--- config.mk ---
export PLATFORM = ihp-sg13g2
export DESIGN_NAME = multdiv_ctrl
export DESIGN_NICKNAME = d
export VERILOG_FILES = /design/src/rtl/multdiv_ctrl_pkg.sv /design/src/rtl/multdiv_timer.sv /design/src/rtl/multdiv_ctrl.sv
export SDC_FILE = /design/constraint.sdc
export NUM_CORES = 1
export LEC_CHECK = 0
export ABC_AREA = 1
export BUFFER_PORTS_ARGS = -buffer_cell sg13g2_buf_2
export CORE_AREA = 18 18 81 84
export CTS_CLUSTER_DIAMETER = 150
export DETAILED_ROUTE_END_ITERATION = 8
export DIE_AREA = 0 0 99 102
export PLACE_DENSITY_LB_ADDON = 0.12
export SYNTH_ARGS = -nofsm -noshare
export SYNTH_HDL_FRONTEND = slang
export SYNTH_HIERARCHICAL = 1
export SYNTH_SLANG_ARGS = --single-unit
--- constraint.sdc ---
create_clock -name clk -period 1.6 [get_ports clk]
set_input_delay 0.16 -clock clk [delete_from_list [all_inputs] [get_ports clk]]
set_output_delay 0.16 -clock clk [all_outputs]
set_load 0.05 [all_outputs]
--- src/rtl/multdiv_ctrl_pkg.sv ---
// Shared definitions for the mult/div sequencing controller.
// State encoding is exported on state_dbg; the HI/LO select constants are
// shared with the HI/LO input muxes so both sides agree on polarity.
package multdiv_ctrl_pkg;

    localparam int unsigned STATE_W = 3;

    typedef enum logic [STATE_W-1:0] {
        ST_IDLE      = 3'd0,
        ST_MULT_RUN  = 3'd1,
        ST_DIV_RUN   = 3'd2,
        ST_WRITEBACK = 3'd3,
        ST_DIV0      = 3'd4
    } state_e;

    localparam logic HILO_SEL_DIV  = 1'b0;
    localparam logic HILO_SEL_MULT = 1'b1;

    // True while a unit is running and the timeout counter should advance.
    function automatic logic is_run(input state_e s);
        return (s == ST_MULT_RUN) || (s == ST_DIV_RUN);
    endfunction

endpackage

--- src/rtl/multdiv_timer.sv ---
// Per-operation cycle counter for the mult/div controller.
// Ports:
//   clk, reset  - clock, synchronous active-high reset
//   i_clear     - force count to zero (has priority over i_enable)
//   i_enable    - advance count by one
//   o_count     - current count
//   o_expired   - count has reached TIMEOUT-1
module multdiv_timer #(
    parameter int unsigned TIMEOUT = 40,
    parameter int unsigned CNT_W   = $clog2(TIMEOUT + 1)
) (
    input  logic             clk,
    input  logic             reset,
    input  logic             i_clear,
    input  logic             i_enable,
    output logic [CNT_W-1:0] o_count,
    output logic             o_expired
);

    logic [CNT_W-1:0] r_count;

    // Counter register
    always_ff @(posedge clk) begin
        if (reset) begin
            r_count <= '0;
        end else if (i_clear) begin
            r_count <= '0;
        end else if (i_enable) begin
            r_count <= r_count + CNT_W'(1);
        end
    end

    assign o_count   = r_count;
    assign o_expired = (r_count == CNT_W'(TIMEOUT - 1));

endmodule

--- src/rtl/multdiv_ctrl.sv ---
// Sequencing controller for the multi-cycle multiplier and divider that
// feed HI/LO: launches the selected unit, waits for its done, then drives
// the HI/LO select and write enables. Flags divide-by-zero and timeouts,
// and stalls MFHI/MFLO while a result is pending.
// Ports:
//   clk, reset                 - clock, synchronous active-high reset
//   mult_start, div_start      - issue requests (honoured in IDLE only)
//   div_divisor                - divisor, checked for zero on div issue
//   mult_done, div_done        - unit result-valid pulses
//   hilo_read_req              - MFHI/MFLO executing this cycle
//   mult_go, div_go            - one-cycle launch pulses
//   hilo_sel                   - HI/LO mux select (0 div, 1 mult)
//   hi_write, lo_write         - HI/LO write enables
//   busy, stall                - not idle / hold control FSM
//   div_zero, timeout          - one-cycle exception pulses
//   state_dbg                  - current state encoding
module multdiv_ctrl
    import multdiv_ctrl_pkg::*;
#(
    parameter int unsigned TIMEOUT = 40
) (
    input  logic        clk,
    input  logic        reset,
    input  logic        mult_start,
    input  logic        div_start,
    input  logic [31:0] div_divisor,
    input  logic        mult_done,
    input  logic        div_done,
    input  logic        hilo_read_req,
    output logic        mult_go,
    output logic        div_go,
    output logic        hilo_sel,
    output logic        hi_write,
    output logic        lo_write,
    output logic        busy,
    output logic        stall,
    output logic        div_zero,
    output logic        timeout,
    output logic [2:0]  state_dbg
);

    localparam int unsigned CNT_W = $clog2(TIMEOUT + 1);

    state_e           r_state;
    state_e           w_state_next;
    logic             r_hilo_sel;
    logic             w_hilo_sel_next;
    logic             r_timeout;
    logic             w_timeout_next;
    logic             w_in_run;
    logic             w_first_run;
    logic [CNT_W-1:0] w_count;
    logic             w_expired;

    assign w_in_run = is_run(r_state);

    // Counter is held at zero outside RUN, so it reads zero on RUN entry.
    multdiv_timer #(
        .TIMEOUT (TIMEOUT),
        .CNT_W   (CNT_W)
    ) u_timer (
        .clk       (clk),
        .reset     (reset),
        .i_clear   (!w_in_run),
        .i_enable  (w_in_run),
        .o_count   (w_count),
        .o_expired (w_expired)
    );

    // The counter never wraps back to zero within a run, so zero marks the
    // first RUN cycle.
    assign w_first_run = (w_count == '0);

    // State and flag registers
    always_ff @(posedge clk) begin
        if (reset) begin
            r_state    <= ST_IDLE;
            r_hilo_sel <= HILO_SEL_DIV;
            r_timeout  <= 1'b0;
        end else begin
            r_state    <= w_state_next;
            r_hilo_sel <= w_hilo_sel_next;
            r_timeout  <= w_timeout_next;
        end
    end

    // Next-state logic; done wins over a coincident timeout.
    always_comb begin
        w_state_next    = r_state;
        w_hilo_sel_next = r_hilo_sel;
        w_timeout_next  = 1'b0;
        case (r_state)
            ST_IDLE: begin
                if (mult_start) begin
                    w_state_next    = ST_MULT_RUN;
                    w_hilo_sel_next = HILO_SEL_MULT;
                end else if (div_start) begin
                    if (div_divisor == 32'd0) begin
                        w_state_next = ST_DIV0;
                    end else begin
                        w_state_next    = ST_DIV_RUN;
                        w_hilo_sel_next = HILO_SEL_DIV;
                    end
                end
            end
            ST_MULT_RUN: begin
                if (mult_done) begin
                    w_state_next = ST_WRITEBACK;
                end else if (w_expired) begin
                    w_state_next   = ST_IDLE;
                    w_timeout_next = 1'b1;
                end
            end
            ST_DIV_RUN: begin
                if (div_done) begin
                    w_state_next = ST_WRITEBACK;
                end else if (w_expired) begin
                    w_state_next   = ST_IDLE;
                    w_timeout_next = 1'b1;
                end
            end
            ST_WRITEBACK: w_state_next = ST_IDLE;
            ST_DIV0:      w_state_next = ST_IDLE;
            default:      w_state_next = ST_IDLE;
        endcase
    end

    // Outputs decoded from registered state only (stall also uses the request).
    assign mult_go   = (r_state == ST_MULT_RUN) && w_first_run;
    assign div_go    = (r_state == ST_DIV_RUN) && w_first_run;
    assign hilo_sel  = r_hilo_sel;
    assign hi_write  = (r_state == ST_WRITEBACK);
    assign lo_write  = (r_state == ST_WRITEBACK);
    assign busy      = (r_state != ST_IDLE);
    assign stall     = hilo_read_req && busy;
    assign div_zero  = (r_state == ST_DIV0);
    assign timeout   = r_timeout;
    assign state_dbg = r_state;

endmodule

Word level (Yosys, flattened, before mapping). Index checks and enable logic that the tools add are counted. W data, S select, Z words.

Register bits after elaboration: 11. Input bits: 39. Output and inout port bits: 12. Word-level logic and storage cells: 38.

$add $sub $neg: 1. Equality and inequality tests: 7. Muxes and demuxes: 14. Bitwise operators: 1. Reductions and logical operators: 11.

Operator list (number): $logic_not A32 Y1 (1); $mux W3 (6); $pmux W3 S3 (1); $add A6 B1 Y6 const B (1); $eq A3 B2 Y1 const B (2); $eq A6 B6 Y1 const B (1); $logic_not A6 Y1 (1); $mux W1 (6); $eq A3 B1 Y1 const B (1); $eq A3 B3 Y1 const B (1); $logic_and A1 B1 Y1 (3); $logic_not A3 Y1 (1); $ne A3 B3 Y1 const B (1); $reduce_and A3 Y1 (1); $reduce_bool A3 Y1 (1); $ne A2 B2 Y1 const B (1); $pmux W1 S2 (1); $reduce_bool A2 Y1 (1); $reduce_or A2 Y1 (1); $logic_or A1 B1 Y1 (1); $not A1 Y1 (1).

Depth between registers and ports, before layout. Gate-level depths: netlist of the first run.

Word-level depth: 5. Mapped depth: 9. Gate-level depth less buffers: 9.

Cells and area by module. The synthesis of the first run kept the hierarchy.

Modules (own cells, without submodules): multdiv_ctrl (instances 1, cells each 82, area an instance 930.7 um^2, sequential area each 244.9 um^2); multdiv_timer (instances 1, cells each 35, area an instance 533.4 um^2, sequential area each 293.9 um^2).

Worst setup path after synthesis of the first run. Ideal clock, no wire load.

Kind: register -> output. Start point: register r_state[1], in the netlist state_dbg[1]. End point: output port lo_write. Arrival: 1325 ps. Required time: 1440 ps. Path slack: 115 ps. Cell stages (with the launch flop): 4. Buffers on the path: 1. Cells stage by stage: dfrbpq_1 -> inv_1 -> nor3_1 -> buf_1.

Longest elaborated chain between the ends: 1.

RTL lines: from (decl) (line multdiv_ctrl.sv:44) `state_e r_state;`; from (signal assigned) (line multdiv_ctrl.sv:81) `r_state <= w_state_next;`; $eq A3 B2 Y1; to (decl) (line multdiv_ctrl.sv:34) `output logic lo_write,`.

No other way between the ends.

Worst setup path in the final report of the first run.
Start point: register r_state[1], in the netlist state_dbg[1]. End point: register u_timer.r_count[5], in the netlist u_timer/o_count[5].

Longest elaborated chain between the ends: 4. Elaborated cells on any way between the ends: 5. Those cells by class: eq/ne (2); bitwise (1); reduce/logical (2).

RTL lines: $eq A3 B1 Y1 / $eq A3 B2 Y1 (equally long branches) (line multdiv_ctrl_pkg.sv:21) `return (s == ST_MULT_RUN) || (s == ST_DIV_RUN);`; $logic_or A1 B1 Y1 (*) (line multdiv_ctrl_pkg.sv:21); via w_in_run (line multdiv_ctrl.sv:50) `logic w_in_run;`; $not A1 Y1 (no line) (*); $reduce_or A2 Y1 (no line) (*); to (signal assigned) (line multdiv_timer.sv:29) `r_count <= r_count + CNT_W'(1);`; to (decl) (line multdiv_timer.sv:20) `logic [CNT_W-1:0] r_count;`.

The timed path passes the listed nets; every way through them passes the cells marked *. A chain may end at the register's enable or synchronous reset.

==> results of run 1 <==
cell usage after synthesis (2+ instances only):
cell      number
inv_1         15
a22oi_1        2
nor2_1        19
nor3_2         4
nand2_2        3
a21oi_1        2
nor2b_2        2
nor2_2        14
tiehi          2
nor3_1         5
dfrbpq_1      11
nor4_1         3
nand3_1        2
nand2_1       15
nor2b_1       11
metal layers:
| layer | part of all wire | global-route usage | wire (microns) | vias up |
|---|---|---|---|---|
| Metal5 | 0 | 0 | 0 | - |
| Metal4 | 0.024 | 0 | 82 | 0 |
| Metal2 | 0.56 | 0.132 | 1900 | 362 |
| Metal3 | 0.41 | 0.0665 | 1390 | 22 |
| Metal1 | - | - | - | 487 |
where the power goes:
part	internal (uW)	total (uW)	switching, uW
Combinational	79.2	206	127
Clock	39.4	98.5	59.0
Sequential	387	396	9.10
cell usage in the layout, fill, tap and decap left out:
master    instances
nor4_1            3
nor2b_1          11
and2_1            1
and4_1            1
nor3_1            5
nand2_1          15
a21oi_1           2
a22oi_1           2
nand3_1           2
and3_1            1
nor2_2           14
nor3_2            4
dfrbpq_1         11
nor2b_2           2
nand2_2           3
inv_2             1
inv_1            16
nand4_1           1
nor2_1           19
o21ai_1           1
tiehi            11
buf_2            53
cells by family after synthesis:
| family | after synthesis |
|---|---|
| AOI/OAI and AO/OA | 5 |
| buffers and inverters | 17 |
| DFF | 11 |
| other | 2 |
| and+or+nand+nor | 82 |
through the flow:
step | area (sq um) | utilization | cells
after floorplan | 1530 | - | 126
after global placement | 1980 | 0.493 | 175
after detailed placement | 1980 | 0.493 | 175
after CTS | 2010 | 0.501 | 179
after global routing | 2010 | 0.501 | 179
final | 2010 | 0.501 | 179
worst paths after layout:
| check | slack (ps) | from | endpoint | cells past startpoint |
|---|---|---|---|---|
| min reg2reg | 340 | u_timer/o_count[1] | u_timer/o_count[1] | 2 |
| max reg2reg | 390 | state_dbg[1] | u_timer/o_count[5] | 9 |
| max | 390 | state_dbg[1] | u_timer/o_count[5] | 9 |
| min | 140 | reset | state_dbg[0] | 2 |
cell type report:
cell class                 instances  area, sq um
multi-input combinational         87          815
inverter                          16         88.9
clock buffer                       3         27.2
sequential                        11          539
clock inverter                     1         5.44
fill                             265         2000
timing repair buffer              50          454
tie                               11         79.8
state kept, by name, indices dropped and copies added, names as in the netlist:
signal and count:
u_timer/o_count 6, state_dbg 3, hilo_sel 1, timeout 1
==> impl_metrics.json, run 1 <==
{
  "status": "finished, final reports clean",
  "cts_hold_buf": 0,
  "clk_latency_ps": 170,
  "syn_avg_cell_area_sq_um": 12.5,
  "p_per_area_nw_per_um2": 349,
  "synthMuxAreaShare": 0,
  "crit_path_max_incr_delay_ps": 250,
  "die-area_sq_um": 10100,
  "grt_pass1_wl_microns": 5340,
  "cts_setup_buffers": 0,
  "synth-seq-cells": 11,
  "hold_path.class": "in2reg",
  "setup_viol": 0,
  "portBuffers": 50,
  "num_rows": 17,
  "synth_comb_area_leader": "simple AND/OR/NAND/NOR gates",
  "cts_buffers": 3,
  "crit_family": "simple AND/OR/NAND/NOR gates",
  "ys.flop_type": "dfrbpq_1",
  "fin_crit_ps": 1210,
  "drive_gt1_frac": 0.430,
  "cp.arrival_ps": 1250,
  "start_util": 0.365,
  "synth_xor_area_frac": 0,
  "die_w_microns": 99,
  "yosys.area_share.simple": 0.523,
  "start_kind": "flop",
  "grt_antenna_before_repair": 0,
  "die_h_microns": 102,
  "synth_compound_area_frac": 0.0334,
  "crit_chain": "inv_1 > nor3_2 > nor2_1 > inv_1 > nand2_2 > nor2b_2 > nand3_1 > nand2_1 > nor2b_2",
  "drt_iter0_markers": 32,
  "coreArea_sq_um": 4010,
  "setup-tns-final_ps": 0,
  "clkTransAtPathRegs_ps": 70,
  "cts_max_path_buffers": 2,
  "synthTopCellsByArea": "dfrbpq_1 (37%), nor2_2 (10%), nor2_1 (9.4%)",
  "clkSinkCount": 11,
  "dp_hpwl_microns": 3000,
  "drv_cap": 0,
  "p_total_uw": 700,
  "final_nets": 219,
  "yosysWarnings": 4,
  "worst-path-buf-inv": 2,
  "dp_slack_ps": 448,
  "post_cts_resized": 0,
  "synth_top_area_share": 0.368,
  "num_antenna_cells": 0,
  "drtAntennaViolNets": 0,
  "fmax_ghz": 0.830,
  "drv_slew": 0,
  "tightest_slew_ps": 159,
  "yosys.area.top_type": "dfrbpq_1",
  "path_max_fanout": 5,
  "crit_slowest_cell": "dfrbpq_1",
  "grt_max_degree": 7,
  "worst-setup-path-type": "reg2reg",
  "end_kind": "flop",
  "ys_types": 22,
  "max-slew-margin-rel": 0.937,
  "grt_overflow_total": 0,
  "syn_inst": 117,
  "hold_violations": 0,
  "io-pin-count": 51,
  "irDropWorstVdd_uv": 3820,
  "fin_skew_ps": 6.50,
  "area_delta_synth_final_pct": 37.2,
  "cp.required_ps": 1650,
  "fin_ws_ps": 395,
  "synth_area_sq_um": 1460,
  "p_leak_uw": 0.131,
  "cts_max_level": 1,
  "wire_per_inst_microns": 18.9,
  "avgViaCountPerCell": 4.87,
  "gp_congestion": 0.552,
  "ys_seq_area_frac": 0.368,
  "drt_wl_total_microns": 3380,
  "cts_tree": "done",
  "root_buffer": "buf_2",
  "finalHoldWorstSlack_ps": 140,
  "grt_pass1_vias": 893,
  "drv_fanout": 0,
  "period_share": 0.753,
  "drc": 0,
  "taps": 0,
  "dr.pass1.iters": 4,
  "grt_usage": 0.0479,
  "vias": 871,
  "grt_setup_unrepaired": "false"
}
Note: power is estimated with default switching activity, not from simulation.
==> run 2: changes to the inputs <==
==> constraint.sdc (replaced) <==
create_clock -name clk -period 1.26 [get_ports clk]
set_input_delay 0.126 -clock clk [delete_from_list [all_inputs] [get_ports clk]]
set_output_delay 0.126 -clock clk [all_outputs]
set_load 0.05 [all_outputs]
==> impl_metrics.json, run 2 (synthesized netlist as in run 1, its figures left out) <==
{
  "status": "finished, final reports clean",
  "setup_viol": 0,
  "cts_max_path_buffers": 2,
  "path_max_fanout": 5,
  "drive_gt1_frac": 0.437,
  "grt_antenna_before_repair": 0,
  "grt_pass1_vias": 839,
  "worst-setup-path-type": "reg2reg",
  "fmax_ghz": 0.868,
  "period_share": 0.914,
  "grt_pass1_wl_microns": 5210,
  "start_kind": "flop",
  "wire_per_inst_microns": 19.0,
  "crit_path_max_incr_delay_ps": 220,
  "crit_slowest_cell": "dfrbpq_2",
  "clkSinkCount": 11,
  "crit_chain": "inv_1 > nor3_2 > nor2_1 > inv_1 > nand2_2 > nor2b_2 > nand3_1 > nand2_1 > nor2b_2",
  "num_rows": 17,
  "cts_max_level": 1,
  "filler_cell_count": 263,
  "drt_iter0_markers": 72,
  "clkTransAtPathRegs_ps": 70,
  "reg2regPathDepth": 9,
  "p_per_area_nw_per_um2": 446,
  "ff_latch_area_sq_um": 543,
  "cts_buffers": 3,
  "cp.arrival_ps": 1220,
  "coreArea_sq_um": 4010,
  "drtAntennaViolNets": 0,
  "fin_crit_ps": 1150,
  "die-area_sq_um": 10100,
  "die_h_microns": 102,
  "fin_skew_ps": 4.01,
  "end_kind": "flop",
  "irDropWorstVdd_uv": 3920,
  "dp_slack_ps": 91.4,
  "avgViaCountPerCell": 4.73,
  "portBuffers": 50,
  "hold_violations": 0,
  "r2r-start": "state_dbg[0]",
  "io-pin-count": 51,
  "layout_commonest_cell": "buf_2",
  "cp-startpoint": "state_dbg[0]",
  "drv_slew": 0,
  "p_leak_uw": 0.129,
  "grt_usage": 0.0472,
  "final_nets": 223,
  "tightest_slew_ps": 178,
  "dp_hpwl_microns": 2950,
  "die_w_microns": 99,
  "gp_congestion": 0.530,
  "drc": 0,
  "post-route-util": 0.511,
  "largest_register_ffs": 6,
  "postPlaceCellArea_sq_um": 1990,
  "dr.pass1.iters": 4,
  "reg2reg_to": "u_timer/o_count[5]",
  "worstHoldStart": "reset",
  "num_antenna_cells": 0,
  "fin_cells": 183,
  "cts_hold_buf": 0,
  "dp.cells": 176,
  "stdcell_area_sq_um": 2050,
  "reg2reg_slack_ps": 110,
  "clk_latency_ps": 170,
  "root_buffer": "buf_2",
  "cp-endpoint": "u_timer/o_count[5]",
  "layout_common_cells": "buf_2 (53), nor2_1 (19), inv_1 (16)",
  "cts_tree": "done",
  "hold_path.class": "in2reg",
  "multi_input_area_sq_um": 822,
  "drv_cap": 0,
  "max-slew-margin-rel": 0.929,
  "grt_max_degree": 7,
  "grt_overflow_total": 0,
  "fin_ws_ps": 108,
  "drt_wl_total_microns": 3490,
  "cp.required_ps": 1320,
  "area_delta_synth_final_pct": 39.9,
  "start_util": 0.365,
  "drv_fanout": 0,
  "vias": 866,
  "taps": 0
}
-- run 2: cell count changes in the layout (fill, tap and decap cells not counted), sizes merged --
cell  before  now
buf       53   57
-- run 2: report_power, final --
group          switching, uW  internal, uW
registers               11.8           493
clock network           79.6          50.1
logic                    172           108
-- run 2: how the worst min path moves through the flow --
stage	depth (start not counted)	endpoint
detailed placement	2	state_dbg[0]
CTS	2	state_dbg[0]
floorplan	1	state_dbg[0]
finish	2	state_dbg[0]
global placement	2	state_dbg[0]
global route	2	state_dbg[0]
-- run 2: timing repair --
item | 4_1_cts | 5_1_grt
setup endpoints to repair | 0 | 4
endpoints found under the hold margin | 0 | 0
setup buffers | 0 | 3
gates resized for setup | 0 | 2
-- run 2: final cells by class --
| type | count | share of cell area |
|---|---|---|
| multi-input combinational | 87 | 0.401 |
| inverter | 16 | 0.0434 |
| timing repair buffer | 54 | 0.236 |
| tie | 11 | 0.0390 |
| clock buffer | 3 | 0.0133 |
| clock inverter | 1 | 0.00266 |
| sequential | 11 | 0.265 |
-- run 2: metal layers --
layer,vias up,routed length [microns],track usage,share of wire
Metal5,-,0,0,0
Metal4,0,79,0,0.023
Metal3,18,1340,0.0702,0.39
Metal2,353,2060,0.124,0.59
Metal1,495,-,-,-
-- run 2: critical path: cells and delay by family, from the launching register on --
family                 cells  cell delay [ps]
flip-flops                 1              220
buffers and inverters      2              160
AND/OR/NAND/NOR            7              650
-- run 2: metrics by stage --
stage | TNS (ps) | power [uW] | hold WS, ps
floorplan | 0 | 683 | 179
global placement | 0 | 776 | 292
detailed placement | 0 | 781 | 293
CTS | 0 | 903 | 108
global route | -0.617 | 960 | 93.3
finish | 0 | 914 | 99.0
==> run 3: changes to the inputs <==
--- a/config.mk
+++ b/config.mk
@@ -6,7 +6,7 @@
 export NUM_CORES = 1
 export LEC_CHECK = 0
 export ABC_AREA = 1
-export BUFFER_PORTS_ARGS = -buffer_cell sg13g2_buf_2
+export BUFFER_PORTS_ARGS = -buffer_cell sg13g2_buf_1
 export CORE_AREA = 18 18 81 84
 export CTS_CLUSTER_DIAMETER = 150
 export DETAILED_ROUTE_END_ITERATION = 8
==> impl_metrics.json, run 3 (synthesized netlist as in run 1, its figures left out) <==
{
  "whs_endpoint": "state_dbg[2]",
  "drt_iter0_markers": 33,
  "vias": 809,
  "largest_register_ffs": 6,
  "dp_hpwl_microns": 2880,
  "clkTransAtPathRegs_ps": 60,
  "cts_max_level": 1,
  "die_w_microns": 99,
  "crit_chain": "inv_1 > nor3_2 > buf_1 > nor2b_1 > buf_2",
  "cts_hold_buf": 0,
  "grt_setup_unrepaired": "false",
  "cts_max_path_buffers": 2,
  "worst-path-buf-inv": 3,
  "coreArea_sq_um": 4010,
  "cts_tree": "done",
  "cp.arrival_ps": 1000,
  "area_delta_synth_final_pct": 32.7,
  "gr-usage-metal3": 0.0639,
  "max-slew-margin-rel": 0.908,
  "crit_slowest_cell": "dfrbpq_1",
  "grt_pass1_wl_microns": 5170,
  "grt_pass1_vias": 833,
  "crit_family": "buffers and inverters",
  "start_util": 0.365,
  "hold_path.class": "in2reg",
  "final_nets": 221,
  "fin_crit_ps": 1120,
  "grt_overflow_total": 0,
  "drv_slew": 0,
  "hold_violations": 0,
  "tightest_slew_ps": 231,
  "reg2reg_slack_ps": 150,
  "drt_wl_total_microns": 3150,
  "start_kind": "flop",
  "taps": 0,
  "r2r-start": "state_dbg[1]",
  "wire_per_inst_microns": 17.4,
  "setup_viol": 0,
  "cts_buffers": 3,
  "gr-usage-metal4": 0,
  "end_kind": "primary output",
  "p_leak_uw": 0.130,
  "avgViaCountPerCell": 4.47,
  "top_usage_layer": "Metal2",
  "fmax_ghz": 0.890,
  "num_antenna_cells": 0,
  "fin_cells": 181,
  "drv_cap": 0,
  "clk_latency_ps": 160,
  "drive_gt1_frac": 0.166,
  "crit_path_max_incr_delay_ps": 250,
  "drtAntennaViolNets": 0,
  "gp_congestion": 0.548,
  "grt_use_metal2": 0.126,
  "drc": 0,
  "io-pin-count": 51,
  "cp.required_ps": 1130,
  "reg2regPathDepth": 9,
  "status": "finished, final reports clean",
  "worst-setup-path-type": "reg2out",
  "setup-tns-final_ps": 0,
  "grt_max_degree": 7,
  "path_max_fanout": 5,
  "grt_usage": 0.0458,
  "reg2reg_to": "u_timer/o_count[5]",
  "root_buffer": "buf_2",
  "grt_antenna_before_repair": 0,
  "hold_depth": 2,
  "dp.cells": 177,
  "drv_fanout": 0,
  "num_rows": 17,
  "dr.pass1.iters": 4,
  "die-area_sq_um": 10100,
  "layout_commonest_cell": "buf_1",
  "clkSinkCount": 11,
  "worstHoldStart": "div_start",
  "filler_cell_count": 273,
  "irDropWorstVdd_uv": 2870,
  "die_h_microns": 102,
  "p_per_area_nw_per_um2": 449,
  "period_share": 0.891,
  "portBuffers": 50,
  "fin_skew_ps": 1.75,
  "layout_common_cells": "buf_1 (50), nor2_1 (19), inv_1 (16)"
}
run 3: where the power goes:
| part | internal, uW | switching [uW] |
|---|---|---|
| combinational | 85.2 | 164 |
| sequential | 492 | 11.1 |
| clock | 49.9 | 71.2 |
run 3: worst reg2reg max path, stage delays in order, from the launching register on:
cell	delay [ps]
dfrbpq_1	250
inv_1	100
nor3_2	90
nor2_1	80
inv_1	70
nand2_2	60
nor2b_2	90
nand3_1	110
nand2_1	50
nor2b_2	90
run 3: metrics by stage:
step	util	worst slack [ps]	total power, uW	area (sq um)	hold WS [ps]
after floorplan	-	26.2	683	1540	179
after global placement	0.476	216	757	1910	298
after detailed placement	0.476	175	761	1910	306
after CTS	0.484	53.8	880	1940	123
after global routing	0.485	7.93	919	1940	112
final	0.485	137	873	1940	122
run 3: routing by layer:
layer	vias up	wire length, microns
Metal4	0	36
Metal2	313	1930
Metal1	490	-
Metal3	6	1180
Metal5	-	0
run 3: area by class of cell:
class,count,area [sq um],area share
Sequential cell,11,539,0.277
Tie cell,11,79.8,0.0411
Timing Repair Buffer,52,381,0.196
Clock buffer,3,27.2,0.0140
Multi-Input combinational cell,87,822,0.423
Clock inverter,1,5.44,0.00280
Inverter,16,88.9,0.0458
run 3: repair_timing:
item / in CTS / in global routing
setup buffers: 0 / 0
endpoints found under the setup margin: 0 / 2
gates resized for setup: 0 / 2
run 3: worst max path at each step:
| stage | startpoint | end | slack [ps] | cells past startpoint |
|---|---|---|---|---|
| global placement | state_dbg[1] | u_timer/o_count[5] | 220 | 9 |
| floorplan | state_dbg[1] | u_timer/o_count[5] | 30 | 9 |
| global route | state_dbg[1] | u_timer/o_count[5] | 8 | 9 |
| finish | state_dbg[1] | div_go | 140 | 5 |
| detailed placement | state_dbg[1] | u_timer/o_count[5] | 170 | 9 |
| CTS | state_dbg[1] | div_go | 50 | 5 |
